### src/rtl/uart_rx.sv
// 8N1 UART receiver: two-flop input synchronizer, oversampled start-bit
// qualification, mid-bit data/stop sampling and framing-error recovery.
module uart_rx #(
   parameter int OVERSAMPLE = 8,
   parameter int DATA_BITS  = 8
) (
   input  logic                 clk,
   input  logic                 rst,
   input  logic                 baud_tick,
   input  logic                 rx_wire,
   output logic [DATA_BITS-1:0] rx_data,
   output logic                 rx_valid,
   output logic                 rx_error,
   output logic                 rx_busy
);

   localparam int TW = (OVERSAMPLE > 1) ? $clog2(OVERSAMPLE) : 1;
   localparam int BW = (DATA_BITS > 1) ? $clog2(DATA_BITS) : 1;

   localparam logic [TW-1:0] TICK_MID  = TW'(OVERSAMPLE / 2);
   localparam logic [TW-1:0] TICK_LAST = TW'(OVERSAMPLE - 1);
   localparam logic [BW-1:0] BIT_LAST  = BW'(DATA_BITS - 1);

   typedef enum logic [2:0] {
      S_IDLE,
      S_START,
      S_DATA,
      S_STOP,
      S_RECOVER
   } state_e;

   logic                 rx_meta_q;
   logic                 rx_s_q;

   state_e               state_q,    state_d;
   logic [TW-1:0]        tick_cnt_q, tick_cnt_d;
   logic [BW-1:0]        bit_idx_q,  bit_idx_d;
   logic [DATA_BITS-1:0] shreg_q,    shreg_d;
   logic [DATA_BITS-1:0] rx_data_q,  rx_data_d;
   logic                 rx_valid_q, rx_valid_d;
   logic                 rx_error_q, rx_error_d;

   // Synchronizer idles high so reset never looks like a start bit.
   always_ff @(posedge clk) begin
      if (rst) begin
         rx_meta_q <= 1'b1;
         rx_s_q    <= 1'b1;
      end else begin
         rx_meta_q <= rx_wire;
         rx_s_q    <= rx_meta_q;
      end
   end

   always_ff @(posedge clk) begin
      if (rst) begin
         state_q    <= S_IDLE;
         tick_cnt_q <= '0;
         bit_idx_q  <= '0;
         shreg_q    <= '0;
         rx_data_q  <= '0;
         rx_valid_q <= 1'b0;
         rx_error_q <= 1'b0;
      end else begin
         state_q    <= state_d;
         tick_cnt_q <= tick_cnt_d;
         bit_idx_q  <= bit_idx_d;
         shreg_q    <= shreg_d;
         rx_data_q  <= rx_data_d;
         rx_valid_q <= rx_valid_d;
         rx_error_q <= rx_error_d;
      end
   end

   always_comb begin
      state_d    = state_q;
      tick_cnt_d = tick_cnt_q;
      bit_idx_d  = bit_idx_q;
      shreg_d    = shreg_q;
      rx_data_d  = rx_data_q;
      rx_valid_d = 1'b0;
      rx_error_d = 1'b0;

      if (baud_tick) begin
         unique case (state_q)
            S_IDLE: begin
               if (!rx_s_q) begin
                  state_d    = S_START;
                  tick_cnt_d = TW'(1);
               end
            end

            // Start bit must still be low half a bit time after the edge.
            S_START: begin
               if (tick_cnt_q == TICK_MID) begin
                  tick_cnt_d = '0;
                  bit_idx_d  = '0;
                  state_d    = rx_s_q ? S_IDLE : S_DATA;
               end else begin
                  tick_cnt_d = tick_cnt_q + TW'(1);
               end
            end

            S_DATA: begin
               if (tick_cnt_q == TICK_LAST) begin
                  shreg_d    = {rx_s_q, shreg_q[DATA_BITS-1:1]};
                  tick_cnt_d = '0;
                  bit_idx_d  = bit_idx_q + BW'(1);
                  if (bit_idx_q == BIT_LAST) begin
                     bit_idx_d = '0;
                     state_d   = S_STOP;
                  end
               end else begin
                  tick_cnt_d = tick_cnt_q + TW'(1);
               end
            end

            S_STOP: begin
               if (tick_cnt_q == TICK_LAST) begin
                  tick_cnt_d = '0;
                  if (rx_s_q) begin
                     rx_data_d  = shreg_q;
                     rx_valid_d = 1'b1;
                     state_d    = S_IDLE;
                  end else begin
                     rx_error_d = 1'b1;
                     state_d    = S_RECOVER;
                  end
               end else begin
                  tick_cnt_d = tick_cnt_q + TW'(1);
               end
            end

            // Wait for the line to return high so a break cannot re-trigger.
            S_RECOVER: begin
               if (rx_s_q) begin
                  state_d = S_IDLE;
               end
            end

            default: begin
               state_d = S_IDLE;
            end
         endcase
      end
   end

   always_comb begin
      rx_busy = (state_q != S_IDLE);
   end

   assign rx_data  = rx_data_q;
   assign rx_valid = rx_valid_q;
   assign rx_error = rx_error_q;

endmodule

### config.mk
export PLATFORM = ihp-sg13g2
export DESIGN_NAME = uart_rx
export DESIGN_NICKNAME = d
export VERILOG_FILES = /design/src/rtl/uart_rx.sv
export SDC_FILE = /design/constraint.sdc
export NUM_CORES = 1
export LEC_CHECK = 0
export ABC_CLOCK_PERIOD_IN_PS = 1200
export BUFFER_PORTS_ARGS = -buffer_cell sg13g2_buf_2
export CAP_MARGIN = 40
export CORE_ASPECT_RATIO = 0.9
export CORE_MARGIN = 20
export CORE_UTILIZATION = 58
export DETAILED_ROUTE_END_ITERATION = 7
export GPL_ROUTABILITY_DRIVEN = 0
export PLACE_DENSITY = 0.81
export SLEW_MARGIN = 20
export SYNTH_ARGS = -nofsm -noshare
export SYNTH_HDL_FRONTEND = slang
export SYNTH_SLANG_ARGS = --single-unit
### constraint.sdc
create_clock -name clk -period 1.2 [get_ports clk]
set_input_delay 0.24 -clock clk [delete_from_list [all_inputs] [get_ports clk]]
set_output_delay 0.24 -clock clk [all_outputs]
set_load 0.1 [all_outputs]
### ihp-sg13g2_excerpts/config.mk
# Excerpt of ihp-sg13g2/config.mk
# A value set with ?= is a default, which the design's own settings replace.
export DONT_USE_CELLS += \
sg13g2_lgcp_1 \
sg13g2_sighold \
sg13g2_slgcp_1 \
sg13g2_dfrbp_2
export IO_PLACER_V ?= Metal2
export IO_PLACER_H ?= Metal3
export CORE_MARGIN ?= 17.5
export PLACE_DENSITY ?= 0.65
export MIN_ROUTING_LAYER    ?= Metal2
export MAX_ROUTING_LAYER    ?= Metal5
### ihp-sg13g2_excerpts/tech.lef
# Excerpt of ihp-sg13g2/lef/sg13g2_tech.lef
LAYER Metal1
  TYPE ROUTING ;
  DIRECTION HORIZONTAL ;
  PITCH 0.42 ;
  WIDTH 0.16 ;
END Metal1
LAYER Metal2
  TYPE ROUTING ;
  DIRECTION VERTICAL ;
  PITCH 0.48 ;
  WIDTH 0.20 ;
END Metal2
LAYER Metal3
  TYPE ROUTING ;
  DIRECTION HORIZONTAL ;
  PITCH 0.42 ;
  WIDTH 0.20 ;
END Metal3
LAYER Metal4
  TYPE ROUTING ;
  DIRECTION VERTICAL ;
  PITCH 0.48 ;
  WIDTH 0.20 ;
END Metal4
LAYER Metal5
  TYPE ROUTING ;
  DIRECTION HORIZONTAL ;
  PITCH 0.42 ;
  WIDTH 0.20 ;
END Metal5
# Excerpt of ihp-sg13g2/lef/sg13g2_stdcell.lef
SITE CoreSite
  CLASS CORE ;
  SIZE 0.48 BY 3.78 ;
END CoreSite
### ihp-sg13g2_excerpts/setRC.tcl
# Excerpt of ihp-sg13g2/setRC.tcl
# kohm/um and pF/um, for estimates until the routed wires are extracted.
set_layer_rc -layer Metal2 -resistance 2.53519E-03 -capacitance 1.69121E-04
set_layer_rc -layer Metal3 -resistance 1.54329E-03 -capacitance 1.82832E-04
set_layer_rc -layer Metal4 -resistance 6.31424E-04 -capacitance 1.66454E-04
set_layer_rc -layer Metal5 -resistance 6.84051E-04 -capacitance 8.57431E-05
set_wire_rc -signal -resistance 2.07259E-03 -capacitance 1.73072E-04
set_wire_rc -clock -resistance 2.48603E-03 -capacitance 1.44812E-04
### ihp-sg13g2_excerpts/cells.lib
/* Parts of the Liberty data used for synthesis and timing (excerpt, values as in the source). It
   holds, for a selection of cell families, the type with the most total area after synthesis of the
   first run. Some cells of the worst setup path after layout of the first run are included. Some of
   that path's arcs have their delay table, with only the index points near the path's slews and
   loads. Everything else is left out. */
/* ihp-sg13g2/lib/sg13g2_stdcell_typ_1p20V_25C.lib */
library (sg13g2_stdcell_typ_1p20V_25C) {
  delay_model : table_lookup;
  capacitive_load_unit (1,pf);
  leakage_power_unit : "1pW";
  time_unit : "1ns";
  voltage_unit : "1V";
  input_threshold_pct_fall : 50;
  input_threshold_pct_rise : 50;
  nom_temperature : 25;
  nom_voltage : 1.2;
  output_threshold_pct_fall : 50;
  output_threshold_pct_rise : 50;
  slew_lower_threshold_pct_fall : 20;
  slew_lower_threshold_pct_rise : 20;
  slew_upper_threshold_pct_fall : 80;
  slew_upper_threshold_pct_rise : 80;
  operating_conditions (sg13g2_stdcell_typ_1p20V_25C) {
    process : 1;
    temperature : 25;
    voltage : 1.2;
  }
  lu_table_template (TIMING_DELAY_7x7ds1) {
    variable_1 : input_net_transition;
    variable_2 : total_output_net_capacitance;
  }
  cell (sg13g2_a21oi_1) {
    area : 9.072;
    cell_leakage_power : 114.477;
    pin (Y) {
      direction : "output";
      function : "!((A1*A2)+B1)";
      timing () {
        related_pin : "A2";
        timing_sense : negative_unate;
        timing_type : combinational;
        cell_rise (TIMING_DELAY_7x7ds1) {
          index_1 ("0.0186, 0.0966");
          index_2 ("0.001, 0.0234");
          values ( \
            "0.0549455, 0.186451", \
            "0.0831245, 0.219637" \
          );
        }
      }
    }
    pin (A1) {
      direction : "input";
      capacitance : 0.00301392;
    }
    pin (A2) {
      direction : "input";
      capacitance : 0.00304949;
    }
    pin (B1) {
      direction : "input";
      capacitance : 0.00287829;
    }
  }
  cell (sg13g2_buf_1) {
    area : 7.2576;
    pin (X) {
      direction : "output";
      function : "A";
      timing () {
        related_pin : "A";
        timing_sense : positive_unate;
        timing_type : combinational;
        cell_fall (TIMING_DELAY_7x7ds1) {
          index_1 ("0.0186, 0.0966");
          index_2 ("0.0234, 0.039, 0.0648");
          values ( \
            "0.107891, 0.142774, 0.200168", \
            "0.142136, 0.177085, 0.234525" \
          );
        }
      }
    }
    pin (A) {
      direction : "input";
      capacitance : 0.00226339;
    }
  }
  cell (sg13g2_buf_8) {
    area : 23.5872;
    cell_leakage_power : 692.69;
    pin (X) {
      direction : "output";
      function : "A";
    }
    pin (A) {
      direction : "input";
      capacitance : 0.00856578;
    }
  }
  cell (sg13g2_dfrbpq_1) {
    area : 48.9888;
    cell_leakage_power : 510.516;
    pin (Q) {
      direction : "output";
      function : "IQ";
    }
    pin (CLK) {
      direction : "input";
      capacitance : 0.00276968;
    }
    pin (D) {
      direction : "input";
      capacitance : 0.00141962;
    }
    pin (RESET_B) {
      direction : "input";
      capacitance : 0.00508666;
    }
    ff (IQ,IQN) {
      clear : "RESET_B'";
      clocked_on : "CLK";
      next_state : "D";
    }
  }
  cell (sg13g2_nand2_1) {
    area : 7.2576;
    cell_leakage_power : 81.2456;
    pin (Y) {
      direction : "output";
      function : "!(A*B)";
      timing () {
        related_pin : "B";
        timing_sense : negative_unate;
        timing_type : combinational;
        cell_fall (TIMING_DELAY_7x7ds1) {
          index_1 ("0.0186, 0.0966");
          index_2 ("0.001, 0.0234");
          values ( \
            "0.0350609, 0.128175", \
            "0.0596944, 0.16506" \
          );
        }
      }
    }
    pin (A) {
      direction : "input";
      capacitance : 0.00288593;
    }
    pin (B) {
      direction : "input";
      capacitance : 0.00297812;
    }
  }
  cell (sg13g2_nor2_1) {
    area : 7.2576;
    cell_leakage_power : 82.9235;
    pin (Y) {
      direction : "output";
      function : "!(A+B)";
      timing () {
        related_pin : "A";
        timing_sense : negative_unate;
        timing_type : combinational;
        cell_rise (TIMING_DELAY_7x7ds1) {
          index_1 ("0.0966, 0.174");
          index_2 ("0.001, 0.0234");
          values ( \
            "0.0656106, 0.20404", \
            "0.078468, 0.231196" \
          );
        }
      }
    }
    pin (A) {
      direction : "input";
      capacitance : 0.00304068;
    }
    pin (B) {
      direction : "input";
      capacitance : 0.00291906;
    }
  }
}
# Word level (Yosys, flattened, before mapping)
# Cells that the tools add are included.
dict set report word_totals {
  ff_bits 29
  in_bits 4
}
dict set report classes {
  n_addsub 2
  n_eq_ne 13
  n_mux 18
  bitwise_logic 3
  n_reduce_logical 11
}
# op n
set ops {}
lappend ops {{two-way mux 3 bit} 12}
lappend ops {{case mux 3 bit (5 select lines)} 1}
lappend ops {{== test 3 bit (second input constant)} 4}
lappend ops {{inequality test 2 bit (second input constant)} 6}
lappend ops {{case mux 3 bit (3 select lines)} 1}
lappend ops {{AND reduction 4 bit} 2}
lappend ops {{AND reduction 7 bit} 1}
lappend ops {{adder 3 x 1 -> 3 bit (second input constant)} 2}
lappend ops {{== test 3 x 2 -> 1 bit (second input constant)} 2}
lappend ops {{case mux 3 bit (2 select lines)} 1}
lappend ops {{AND reduction 3 bit} 2}
lappend ops {{nonzero test 3 bit} 2}
lappend ops {{OR reduction 4 bit} 1}
lappend ops {{== test 3 x 1 -> 1 bit (second input constant)} 1}
lappend ops {{logical NOT 3 bit} 1}
lappend ops {{NOT 1 bit} 3}
lappend ops {{two-way mux 1 bit} 2}
lappend ops {{two-way mux 2 bit} 1}
lappend ops {{nonzero test 2 bit} 1}
lappend ops {{OR reduction 2 bit} 1}

# Longest topological paths before layout
# Gate-level depths: netlist of the first run.
dict set report depth {
  word_depth 4
  ltp_mapped 8
  depth_no_buf 5
}

# Worst setup path before layout of the first run
# OpenSTA, ideal clock, no wires.
dict set report synth_timing {
  path_type {reg-to-reg}
  from {register tick_cnt_q[1]}
  to {register rx_data_q[6] (netlist: rx_data[6])}
  setup_time_ps 126
  arrival_time_ps 1016
  t_required_ps 1074
  slack_ps 58
  path_stages_with_launch 8
  period_less_slack_ps 1142
  path_cell_list {dfrbpq_1 > buf_8 > and3_2 > nand2_2 > nor4_2 > buf_8 > nand2b_1 > a21oi_2}
}
dict set report synth_via {
  elab_chain_cells 2
}
# item line_no
set synth_rtl {}
lappend synth_rtl {{start, declared} 36} ;# logic [TW-1:0] tick_cnt_q, tick_cnt_d;
lappend synth_rtl {{start signal, assigned} 65} ;# tick_cnt_q <= tick_cnt_d;
lappend synth_rtl {{== test 3 bit} 118} ;# if (tick_cnt_q == TICK_LAST) begin
lappend synth_rtl {{AND reduction 4 bit (no line)} -}
lappend synth_rtl {{end signal, assigned} 68} ;# rx_data_q <= rx_data_d;
lappend synth_rtl {{end, declared} 39} ;# logic [DATA_BITS-1:0] rx_data_q, rx_data_d;
# Every way passes these cells.
# A chain may end at the register's enable or synchronous reset.

# Worst setup path after layout of the first run
dict set report layout_timing {
  from {register tick_cnt_q[0]}
  to {register state_q[0]}
}
dict set report layout_via {
  elab_chain_cells 3
  elab_cells_between_ends 6
  classes_between {eq/ne: 5; reduce/logical: 1}
}
# item line_no
set layout_rtl {}
lappend layout_rtl {{== test 3 bit (on tied branches)} {104, 118, 94}}
lappend layout_rtl {{inequality test 2 bit (no line)} -}
lappend layout_rtl {{AND reduction 7 bit (no line) (*)} -}
lappend layout_rtl {{end signal, assigned} 64} ;# state_q <= state_d;
lappend layout_rtl {{end, declared} 35} ;# state_e state_q, state_d;
# Mark *: on every way between the ends. The rest lies on a longest branch, timed or not.

# Cells and area after synthesis of the first run, for the excerpt's cell types
# lib_cell n total_area_um2
set synth_cell_usage {}
lappend synth_cell_usage {dfrbpq_1 29 1420.7}
lappend synth_cell_usage {nand2_1 28 203.2}
lappend synth_cell_usage {a21oi_1 22 199.6}
lappend synth_cell_usage {nor2_1 11 79.8}
lappend synth_cell_usage {buf_8 3 70.8}
lappend synth_cell_usage {buf_1 4 29.0}
lappend synth_cell_usage {{other types (21)} 69 705.7}
lappend synth_cell_usage {{all cells} 166 2708.8}

# Slew, load and delay along the final worst setup path of the first run
# Loads are pin plus wire capacitance. Wire resistance can move a delay away from a plain table lookup.
dict set report layout_path_start {
  path_type {reg-to-reg}
  launch_clock_arrival_ns 0.2090
}
# lib_cell arc edge_in_out wire_delay_in_ns input_transition_ns output_load_pF arc_delay_ns t_out_ns
set layout_arcs {}
lappend layout_arcs {dfrbpq_1 {CLK to Q} {rise to fall} 0.0000 0.0340 0.0068 0.1759 0.3849}
lappend layout_arcs {buf_1 {A to X} {fall to fall} 0.0001 0.0301 0.0311 0.1300 0.5149}
lappend layout_arcs {nor2_1 {A to Y} {fall to rise} 0.0003 0.1018 0.0084 0.1125 0.6278}
lappend layout_arcs {nand2_1 {B to Y} {rise to fall} 0.0000 0.0953 0.0055 0.0802 0.7080}
lappend layout_arcs {a221oi_1 {A2 to Y} {fall to rise} 0.0001 0.0566 0.0040 0.1605 0.8686}
lappend layout_arcs {buf_2 {A to X} {rise to rise} 0.0000 0.1208 0.0290 0.1446 1.0132}
lappend layout_arcs {nand3_1 {B to Y} {rise to fall} 0.0004 0.0704 0.0042 0.0905 1.1041}
lappend layout_arcs {a21oi_1 {A2 to Y} {fall to rise} 0.0000 0.0689 0.0026 0.0829 1.1870}
dict set report layout_capture {
  arrival_time_ns 1.1871
  t_required_ns 1.2902
  slack_ns 0.1031
}

==> results of run 1 <==
==> power by group <==
group	internal (W)	switching (W)
combinational	0.0000232	0.0000506
clock	0.000281	0.000227
sequential	0.00131	0.00000433
==> routing by layer <==
metal	up-vias	wire, µm	GRT usage, %
Metal4	0	213	0
Metal1	675	-	-
Metal5	-	0	0
Metal3	44	1880	8.44
Metal2	550	2290	15.8
==> logic make-up after synthesis <==
family	share of synthesized area (%)
and+or+nand+nor	25.9
AOI/OAI and AO/OA	13.0
DFF	52.4
buffers and inverters	5.76
muxes	2.08
xor gates and xnor gates	0.536
other	0.268
==> registers in the layout (all words and copies together) (netlist names) <==
| name | cells |
|---|---|
| bit_idx_q | 3 |
| rx_data | 8 |
| rx_error | 1 |
| rx_meta_q | 1 |
| rx_s_q | 1 |
| rx_valid | 1 |
| shreg_q | 8 |
| state_q | 3 |
| tick_cnt_q | 3 |
==> cell usage after synthesis (3+ instances only) <==
master	count	share of area, %
dfrbpq_1	29	52
nand2_1	28	7.5
a21oi_1	22	7.4
nand2b_1	13	4.4
nor2_1	11	2.9
inv_1	7	1.4
nor3_1	6	2.0
a21o_1	5	2.3
nand3_1	5	1.7
buf_1	4	1.1
nor2b_1	4	1.3
or2_1	4	1.3
a22oi_1	3	1.2
buf_8	3	2.6
nand2_2	3	1.2
o21ai_1	3	1.0
==> per-stage QoR <==
stage                     instances  utilization (%)  setup TNS [ns]  hold slack, ns
after floorplan                 194                -               0           0.266
after global placement          217             71.0               0           0.269
after detailed placement        217             71.0               0           0.272
after CTS                       230             74.6               0           0.187
after global routing            232             75.4         -0.0699           0.176
final                           232             75.4               0           0.197
==> worst max-delay path by stage <==
stage	from	slack, ns	endpoint	cells past startpoint
final	tick_cnt_q[0]$_SDFFE_PP0P_	0.10	state_q[0]$_SDFFE_PP0P_	7
after global routing	state_q[0]$_SDFFE_PP0P_	-0.03	rx_data[3]$_SDFFE_PP0P_	7
after CTS	state_q[1]$_SDFFE_PP0P_	0.009	rx_busy	4
after detailed placement	tick_cnt_q[0]$_SDFFE_PP0P_	0.002	state_q[0]$_SDFFE_PP0P_	6
after global placement	tick_cnt_q[1]$_SDFFE_PP0P_	0.06	rx_data[7]$_SDFFE_PP0P_	6
after floorplan	tick_cnt_q[1]$_SDFFE_PP0P_	0.06	rx_data[6]$_SDFFE_PP0P_	7
==> layout make-up <==
| cell class | count | area, µm² | area share (%) |
|---|---|---|---|
| multi-input combinational | 120 | 1140 | 34.8 |
| timing repair buffer | 35 | 310 | 9.51 |
| clock buffer | 9 | 131 | 4.00 |
| clock inverter | 3 | 16.3 | 0.501 |
| tie | 29 | 210 | 6.45 |
| sequential | 29 | 1420 | 43.5 |
| inverter | 7 | 38.1 | 1.17 |
==> timing repair <==
action                                  CTS  global route
setup buffers                             1             2
pin swaps                                 1             1
endpoints found under the setup margin    1            14
gates cloned                              0             0
resized for setup                         0             5
==> critical path, cell delays in order (launching register included) <==
cell      delay [ns]
dfrbpq_1        0.18
buf_1           0.13
nor2_1          0.11
nand2_1         0.08
a221oi_1        0.16
buf_2           0.14
nand3_1         0.09
a21oi_1         0.08
==> results.yml, run 1 <==
floorplan:
  chipHeight_um: 105
  die_w_um: 112
  rows: 16
  tapCellCount: 0
  start_util_pct: 62.6
  coreArea_mm2: 0.00433
  dieArea_mm2: 0.0117
  io_pins: 15
placed_design:
  dpl_cell_area_mm2: 0.00307
  dp_slack_ns: 0.00196
  numPortBuffers: 14
  place_hpwl_mm: 3.37
cells_and_area:
  syn2layout_area_growth_pct: 20.4
  finalNetCount: 235
  final_cell_mix: "dfrbpq_1, tiehi, nand2_1"
  layout-drive-gt1-share_pct: 16.8
  nFillCells: 194
  fin_area_mm2: 0.00326
  n_antenna_cell: 0
clock_tree:
  path_clk_slew_ns: 0.04
  insertion_delay_ns: 0.21
  cts-root-buf: "buf_4"
  cts_made_buffers: 9
  cts.sinks: 29
  cts_tree: "built"
  clock_path_buffers: 2
  postCtsHoldBufs: 0
  htreeDepth: 3
timing:
  hold_viol: 0
  slew-limit-headroom_pct: 91.4
  worstMarginPinSlew_ns: 0.217
  timing.fmax_mhz: 912
  drv_fanout: 0
  skew_ns: 0.00563
  setup-violations-final: 0
  rsz0062_at_grt: "yes"
  fin_crit_sh_pct: 91.4
  fin_crit_ns: 1.10
  maxSlewViolCount: 0
  layout_setup_ws_ns: 0.103
detailed_routing:
  wl_per_cell_um: 18.9
  viasPerCell: 5.47
  firstDrtPassIters: 4
  drtAntennaViolNets: 0
  drc_errors: 0
  vias: 1269
  drt_first_iter_violations: 82
  drt-total-wl_mm: 4.38
grt:
  grt_pass1_vias: 1286
  antenna_found_initial: 0
  grt_max_degree: 9
  grt_usage_pct: 5.81
  grt_pass1_wl_mm: 7.50
  grt-ovfl-total: 0
setup_path:
  arrival_ns: 1.19
  r2r_cells: 7
  r2r_end: "state_q[0]$_SDFFE_PP0P_"
  reg2reg_slack_ns: 0.10
  end_kind: "flop"
  regToRegStartpoint: "tick_cnt_q[0]$_SDFFE_PP0P_"
  setup.worst_path.start_class: "flop"
  path_max_fanout: 7
  worst_ep_required_time_ns: 1.29
  critPathKind: "flop to flop"
outcome:
  outcome: "completed"
hold_path:
  hold_end: "rx_meta_q$_SDFF_PP1_"
  min_path_cells: 2
  hold_path.class: "input port to flop"
  holdCritStartpoint: "rx_wire"
synth:
  yosysWarnings: 1
  synth_area_mm2: 0.00271
  syn_inst: 166
  syn_avg_cell_area_um2: 16.3
  ys_types: 27
  synthFlopType: "dfrbpq_1"
  yosysSeqAreaShare_pct: 52.4
  synth_seq_cells: 29
job:
  maxCapViolations: 0
power:
  total_power_w: 0.00190
  leakagePower_nw: 82.4
  ir_drop_uv: 3760
  cellPowerDensity_mw_per_mm2: 581
Note: power is estimated with default switching activity, not from simulation.
==> run 2: changes to the inputs <==
Settings changed: CAP_MARGIN 40 to default, CORE_UTILIZATION 58 to 56, PLACE_DENSITY 0.81 to 0.78, SETUP_SLACK_MARGIN from default to 0.5.
==> run 2 against run 1 <==
Effect of this change: routed wire length is 130% higher; sequential power hardly changed; utilization grew 19 points; critical path depth is 1 lower; critical path type unchanged; via count is 53% higher; critical endpoint is now rx_data[4]$_SDFFE_PP0P_; register-to-register slack lost 0.13 ns; combinational power grew 84%; non-clock buffer count grew 37; cell area rose by 28%; the run now ends with negative setup slack unresolved; maximum frequency decreased by 11%.
==> results.yml, run 2 (synthesis gave the netlist of run 1 again) <==
floorplan:
  chipHeight_um: 106
  tapCellCount: 0
  coreArea_mm2: 0.00441
  die_w_um: 113
  io_pins: 15
  dieArea_mm2: 0.0120
  start_util_pct: 61.4
  rows: 16
outcome:
  outcome: "finished with violations"
  violations: "negative setup slack"
setup_path:
  critPathKind: "flop to flop"
  setup.worst_path.start_class: "flop"
  end_kind: "flop"
  endpoint: "rx_data[4]$_SDFFE_PP0P_"
  r2r_end: "rx_data[4]$_SDFFE_PP0P_"
  regToRegStartpoint: "tick_cnt_q[0]$_SDFFE_PP0P_"
  reg2reg_slack_ns: -0.03
  arrival_ns: 1.33
  r2r_cells: 6
  worst_ep_required_time_ns: 1.30
  path_max_fanout: 8
  crit_start: "tick_cnt_q[0]$_SDFFE_PP0P_"
placed_design:
  dp_slack_ns: 0.0747
  place_hpwl_mm: 3.41
  numPortBuffers: 14
timing:
  drv_fanout: 0
  layout_setup_ws_ns: -0.0311
  maxSlewViolCount: 0
  hold_viol: 0
  fin_crit_sh_pct: 103
  final.setup.tns_ns: -0.130
  setup-violations-final: 9
  slew-limit-headroom_pct: 89.9
  worstMarginPinSlew_ns: 0.253
  skew_ns: 0.00663
  rsz0062_at_grt: "yes"
  timing.fmax_mhz: 812
  fin_crit_ns: 1.23
clock_tree:
  cts-root-buf: "buf_4"
  cts_tree: "built"
  insertion_delay_ns: 0.22
  cts_made_buffers: 9
  path_clk_slew_ns: 0.04
  cts.sinks: 29
  clock_path_buffers: 2
  htreeDepth: 3
cells_and_area:
  final_cell_mix: "buf_1, tiehi, nand2_2"
  syn2layout_area_growth_pct: 54.6
  n_antenna_cell: 0
  nFillCells: 80
  finalNetCount: 272
  layout-drive-gt1-share_pct: 40.1
  mostFrequentLayoutCell: "buf_1"
grt:
  grt_max_degree: 9
  grt_pass1_wl_mm: 10.8
  grt-ovfl-total: 0
  antenna_found_initial: 0
  grt_usage_pct: 8.58
  grt_pass1_vias: 1507
detailed_routing:
  drt_first_iter_violations: 294
  metal2Wirelength_mm: 4.37
  drc_errors: 0
  viasPerCell: 7.20
  wl_metal4_mm: 2.00
  drtAntennaViolNets: 0
  firstDrtPassIters: 6
  drt-total-wl_mm: 10.1
  routed-wl-metal3_mm: 3.54
  wl_per_cell_um: 37.4
  vias: 1936
power:
  cellPowerDensity_mw_per_mm2: 481
  ir_drop_uv: 7680
  leakagePower_nw: 64.8
job:
  maxCapViolations: 0
hold_path:
  hold_path.class: "input port to flop"
==> run 2: cell count changes in the layout (fill, tap and decap cells not counted), sizes merged <==
cell / delta
buf: +37
==> run 2: worst min path at each step <==
stage | startpoint | to | slack (ns) | cells past startpoint
after CTS | rx_wire | rx_meta_q$_SDFF_PP1_ | 0.18 | 2
after detailed placement | rx_meta_q$_SDFF_PP1_ | rx_s_q$_SDFF_PP1_ | 0.27 | 1
after floorplan | rx_meta_q$_SDFF_PP1_ | rx_s_q$_SDFF_PP1_ | 0.27 | 1
after global routing | rst | tick_cnt_q[0]$_SDFFE_PP0P_ | 0.19 | 2
after global placement | rx_meta_q$_SDFF_PP1_ | rx_s_q$_SDFF_PP1_ | 0.27 | 1
final | rst | tick_cnt_q[0]$_SDFFE_PP0P_ | 0.21 | 2
==> run 2: metal layers <==
layer	GRT usage, %	share of wire [%]	vias to the layer above
Metal1	-	-	756
Metal2	24.4	43	889
Metal3	11.1	35	267
Metal4	0.818	20	24
Metal5	0	1.4	-
==> run 2: area by class of cell <==
| type | count | area [µm²] | share of cell area (%) |
|---|---|---|---|
| inverter | 7 | 39.9 | 0.953 |
| clock inverter | 3 | 16.3 | 0.390 |
| tie | 29 | 210 | 5.03 |
| multi-input combinational | 120 | 1320 | 31.5 |
| sequential | 29 | 1450 | 34.5 |
| timing repair buffer | 72 | 1030 | 24.5 |
| clock buffer | 9 | 131 | 3.12 |
==> run 2: power breakdown <==
group / internal [W] / total [W] / switching [W]
combinational: 0.0000470 / 0.000136 / 0.0000889
clock: 0.000282 / 0.000560 / 0.000278
sequential: 0.00131 / 0.00132 / 0.00000667
total: 0.00164 / 0.00201 / 0.000373
==> run 2: worst max-delay path, stage by stage, from the launching register on <==
cell and delay [ns]:
dfrbpq_2 0.22, and3_2 0.19, nand2_2 0.10, nor4_2 0.21, buf_4 0.20, nand2b_1 0.10
a21oi_1 0.08
==> run 2: timing repair <==
action / 4_1_cts / 5_1_grt
setup buffers: 34 / 9
endpoints found under the setup margin: 38 / 38
pin swaps: 19 / 12
hold buffers: 0 / 0
gates resized for setup: 78 / 32
==> run 2: through the flow <==
step / cells / hold WS (ns) / util (%) / cell area (µm²) / total power, W
floorplan: 194 / 0.266 / - / 2950 / 0.00138
global placement: 214 / 0.270 / 69.2 / 3050 / 0.00139
detailed placement: 214 / 0.272 / 69.2 / 3050 / 0.00140
CTS: 260 / 0.184 / 88.2 / 3890 / 0.00193
global route: 269 / 0.193 / 94.9 / 4190 / 0.00205
finish: 269 / 0.207 / 94.9 / 4190 / 0.00201
==> run 3: changes to the inputs <==
Settings changed: CTS_BUF_LIST from default to sg13g2_buf_2.
==> run 3 against run 2 <==
Effect of this change: first-iteration DRC count fell by 4.4%; flip-flop and latch count did not move; the run now ends clean; routed wire length fell by 20%; power fell by 8.1%.
==> results.yml, run 3 (synthesis gave the netlist of run 1 again) <==
power:
  cellPowerDensity_mw_per_mm2: 464
  p_clk_share_pct: 22.3
  switching_share_pct: 18.4
  leakagePower_nw: 70.0
  p_sw_w: 0.000340
  p_int_w: 0.00151
  seqPwrFrac_pct: 70.8
  power_frac_comb_pct: 6.9
  ir_drop_uv: 6210
grt:
  grt-ovfl-total: 0
  antenna_found_initial: 0
  grt_usage_pct: 7.32
  grt_max_degree: 9
  grt_pass1_wl_mm: 9.46
  grt_pass1_vias: 1470
setup_path:
  cpLargestDelayFamily: "buffers and inverters"
  crit_path_max_incr_delay_ns: 0.22
  crit_path_cell_trace: "buf_2 > buf_2 > and2_2 > a221oi_1 > buf_2 > nand3_1 > a21oi_1"
  cp_common_cell: "buf_2"
  critPathSlowestCell: "dfrbpq_2"
  end_kind: "flop"
  arrival_ns: 1.28
  critPathKind: "flop to flop"
  setup.worst_path.start_class: "flop"
  critical_path_buf_inv_count: 3
  path_max_fanout: 6
  worst_ep_required_time_ns: 1.31
clock_tree:
  cts_made_buffers: 9
  path_clk_slew_ns: 0.05
  clock_path_buffers: 2
  postCtsHoldBufs: 0
  insertion_delay_ns: 0.25
  cts.sinks: 29
  cts_tree: "built"
  htreeDepth: 3
  cts-root-buf: "buf_2"
detailed_routing:
  vias: 1741
  drt-total-wl_mm: 8.04
  drtAntennaViolNets: 0
  metal2Wirelength_mm: 3.93
  drt_first_iter_violations: 281
  firstDrtPassIters: 5
  wl_metal4_mm: 1.46
  routed-wl-metal3_mm: 2.63
  drc_errors: 0
  wl_per_cell_um: 30.7
  viasPerCell: 6.65
floorplan:
  start_util_pct: 61.4
  tapCellCount: 0
  dieArea_mm2: 0.0120
  die_w_um: 113
  coreArea_mm2: 0.00441
  rows: 16
  io_pins: 15
  chipHeight_um: 106
timing:
  maxSlewViolCount: 0
  fin_crit_sh_pct: 97.4
  worstMarginPinSlew_ns: 0.226
  drv_fanout: 0
  skew_ns: 0.0117
  hold_viol: 0
  setup-violations-final: 0
  rsz0062_at_grt: "yes"
  final.setup.tns_ns: 0
  fin_crit_ns: 1.17
  slew-limit-headroom_pct: 91.0
  timing.fmax_mhz: 856
hold_path:
  hold_path.class: "input port to flop"
placed_design:
  place_hpwl_mm: 3.41
  dpl_cell_area_mm2: 0.00305
  numPortBuffers: 14
outcome:
  outcome: "completed"
cells_and_area:
  fin_area_mm2: 0.00399
  final_cell_mix: "buf_1, tiehi, nand2_1"
  layout-drive-gt1-share_pct: 32.1
  finalNetCount: 265
  mostFrequentLayoutCell: "buf_1"
  syn2layout_area_growth_pct: 47.3
  n_antenna_cell: 0
job:
  maxCapViolations: 0
-- run 3: changes by cell type in the layout (fill, tap and decap cells not counted), moves of 8 or more --
| cell | before | now |
|---|---|---|
| nand2_1 | 13 | 25 |
| nand2_2 | 18 | 6 |
| a21oi_1 | 10 | 21 |
| a21oi_2 | 13 | 2 |
| buf_2 | 13 | 23 |
| buf_4 | 13 | 3 |
| buf_1 | 38 | 30 |
-- run 3: metrics by stage --
step | cells | utilization, % | hold WS, ns | setup WS, ns | total power, W
finish | 262 | 90.4 | 0.166 | 0.0316 | 0.00185
global route | 262 | 90.4 | 0.141 | -0.0297 | 0.00190
CTS | 254 | 84.5 | 0.162 | 0.142 | 0.00179
detailed placement | 214 | 69.2 | 0.272 | 0.0747 | 0.00140
global placement | 214 | 69.2 | 0.270 | 0.0899 | 0.00139
floorplan | 194 | - | 0.266 | 0.0990 | 0.00138
-- run 3: per-layer routing --
metal   share of wire (%)  track usage [%]  vias up
Metal1                  -                -      737
Metal2                 49             20.3      809
Metal3                 33             9.74      187
Metal4                 18            0.736        8
Metal5               0.19                0        -
-- run 3: final timing paths --
kind | from | endpoint | slack, ns | depth (start not counted)
hold reg to reg | rx_meta_q$_SDFF_PP1_ | rx_s_q$_SDFF_PP1_ | 0.29 | 1
setup reg to reg | state_q[1]$_SDFFE_PP0P_ | state_q[0]$_SDFFE_PP0P_ | 0.03 | 7
setup / recovery | state_q[1]$_SDFFE_PP0P_ | state_q[0]$_SDFFE_PP0P_ | 0.03 | 7
hold / removal | rx_wire | rx_meta_q$_SDFF_PP1_ | 0.17 | 2
-- run 3: layout make-up --
cell class,instances,area [µm²]
Multi-Input combinational cell,120,1210
Clock inverter,3,16.3
Inverter,7,41.7
Clock buffer,9,81.6
Sequential cell,29,1440
Timing Repair Buffer,65,987
Tie cell,29,210
Fill cell,109,423
-- run 3: timing repair --
item,4_1_cts,5_1_grt
setup buffers,28,8
pin swaps,17,14
setup endpoints to repair,38,38
gates resized for setup,62,24
-- run 3: power groups by stage --
stage	combinational [W]	sequential [W]	clock, W
after floorplan	0.0000560	0.00133	0
after global placement	0.0000665	0.00133	0
after detailed placement	0.0000682	0.00133	0
after CTS	0.0000972	0.00131	0.000380
after global routing	0.000133	0.00131	0.000459
final	0.000127	0.00131	0.000413
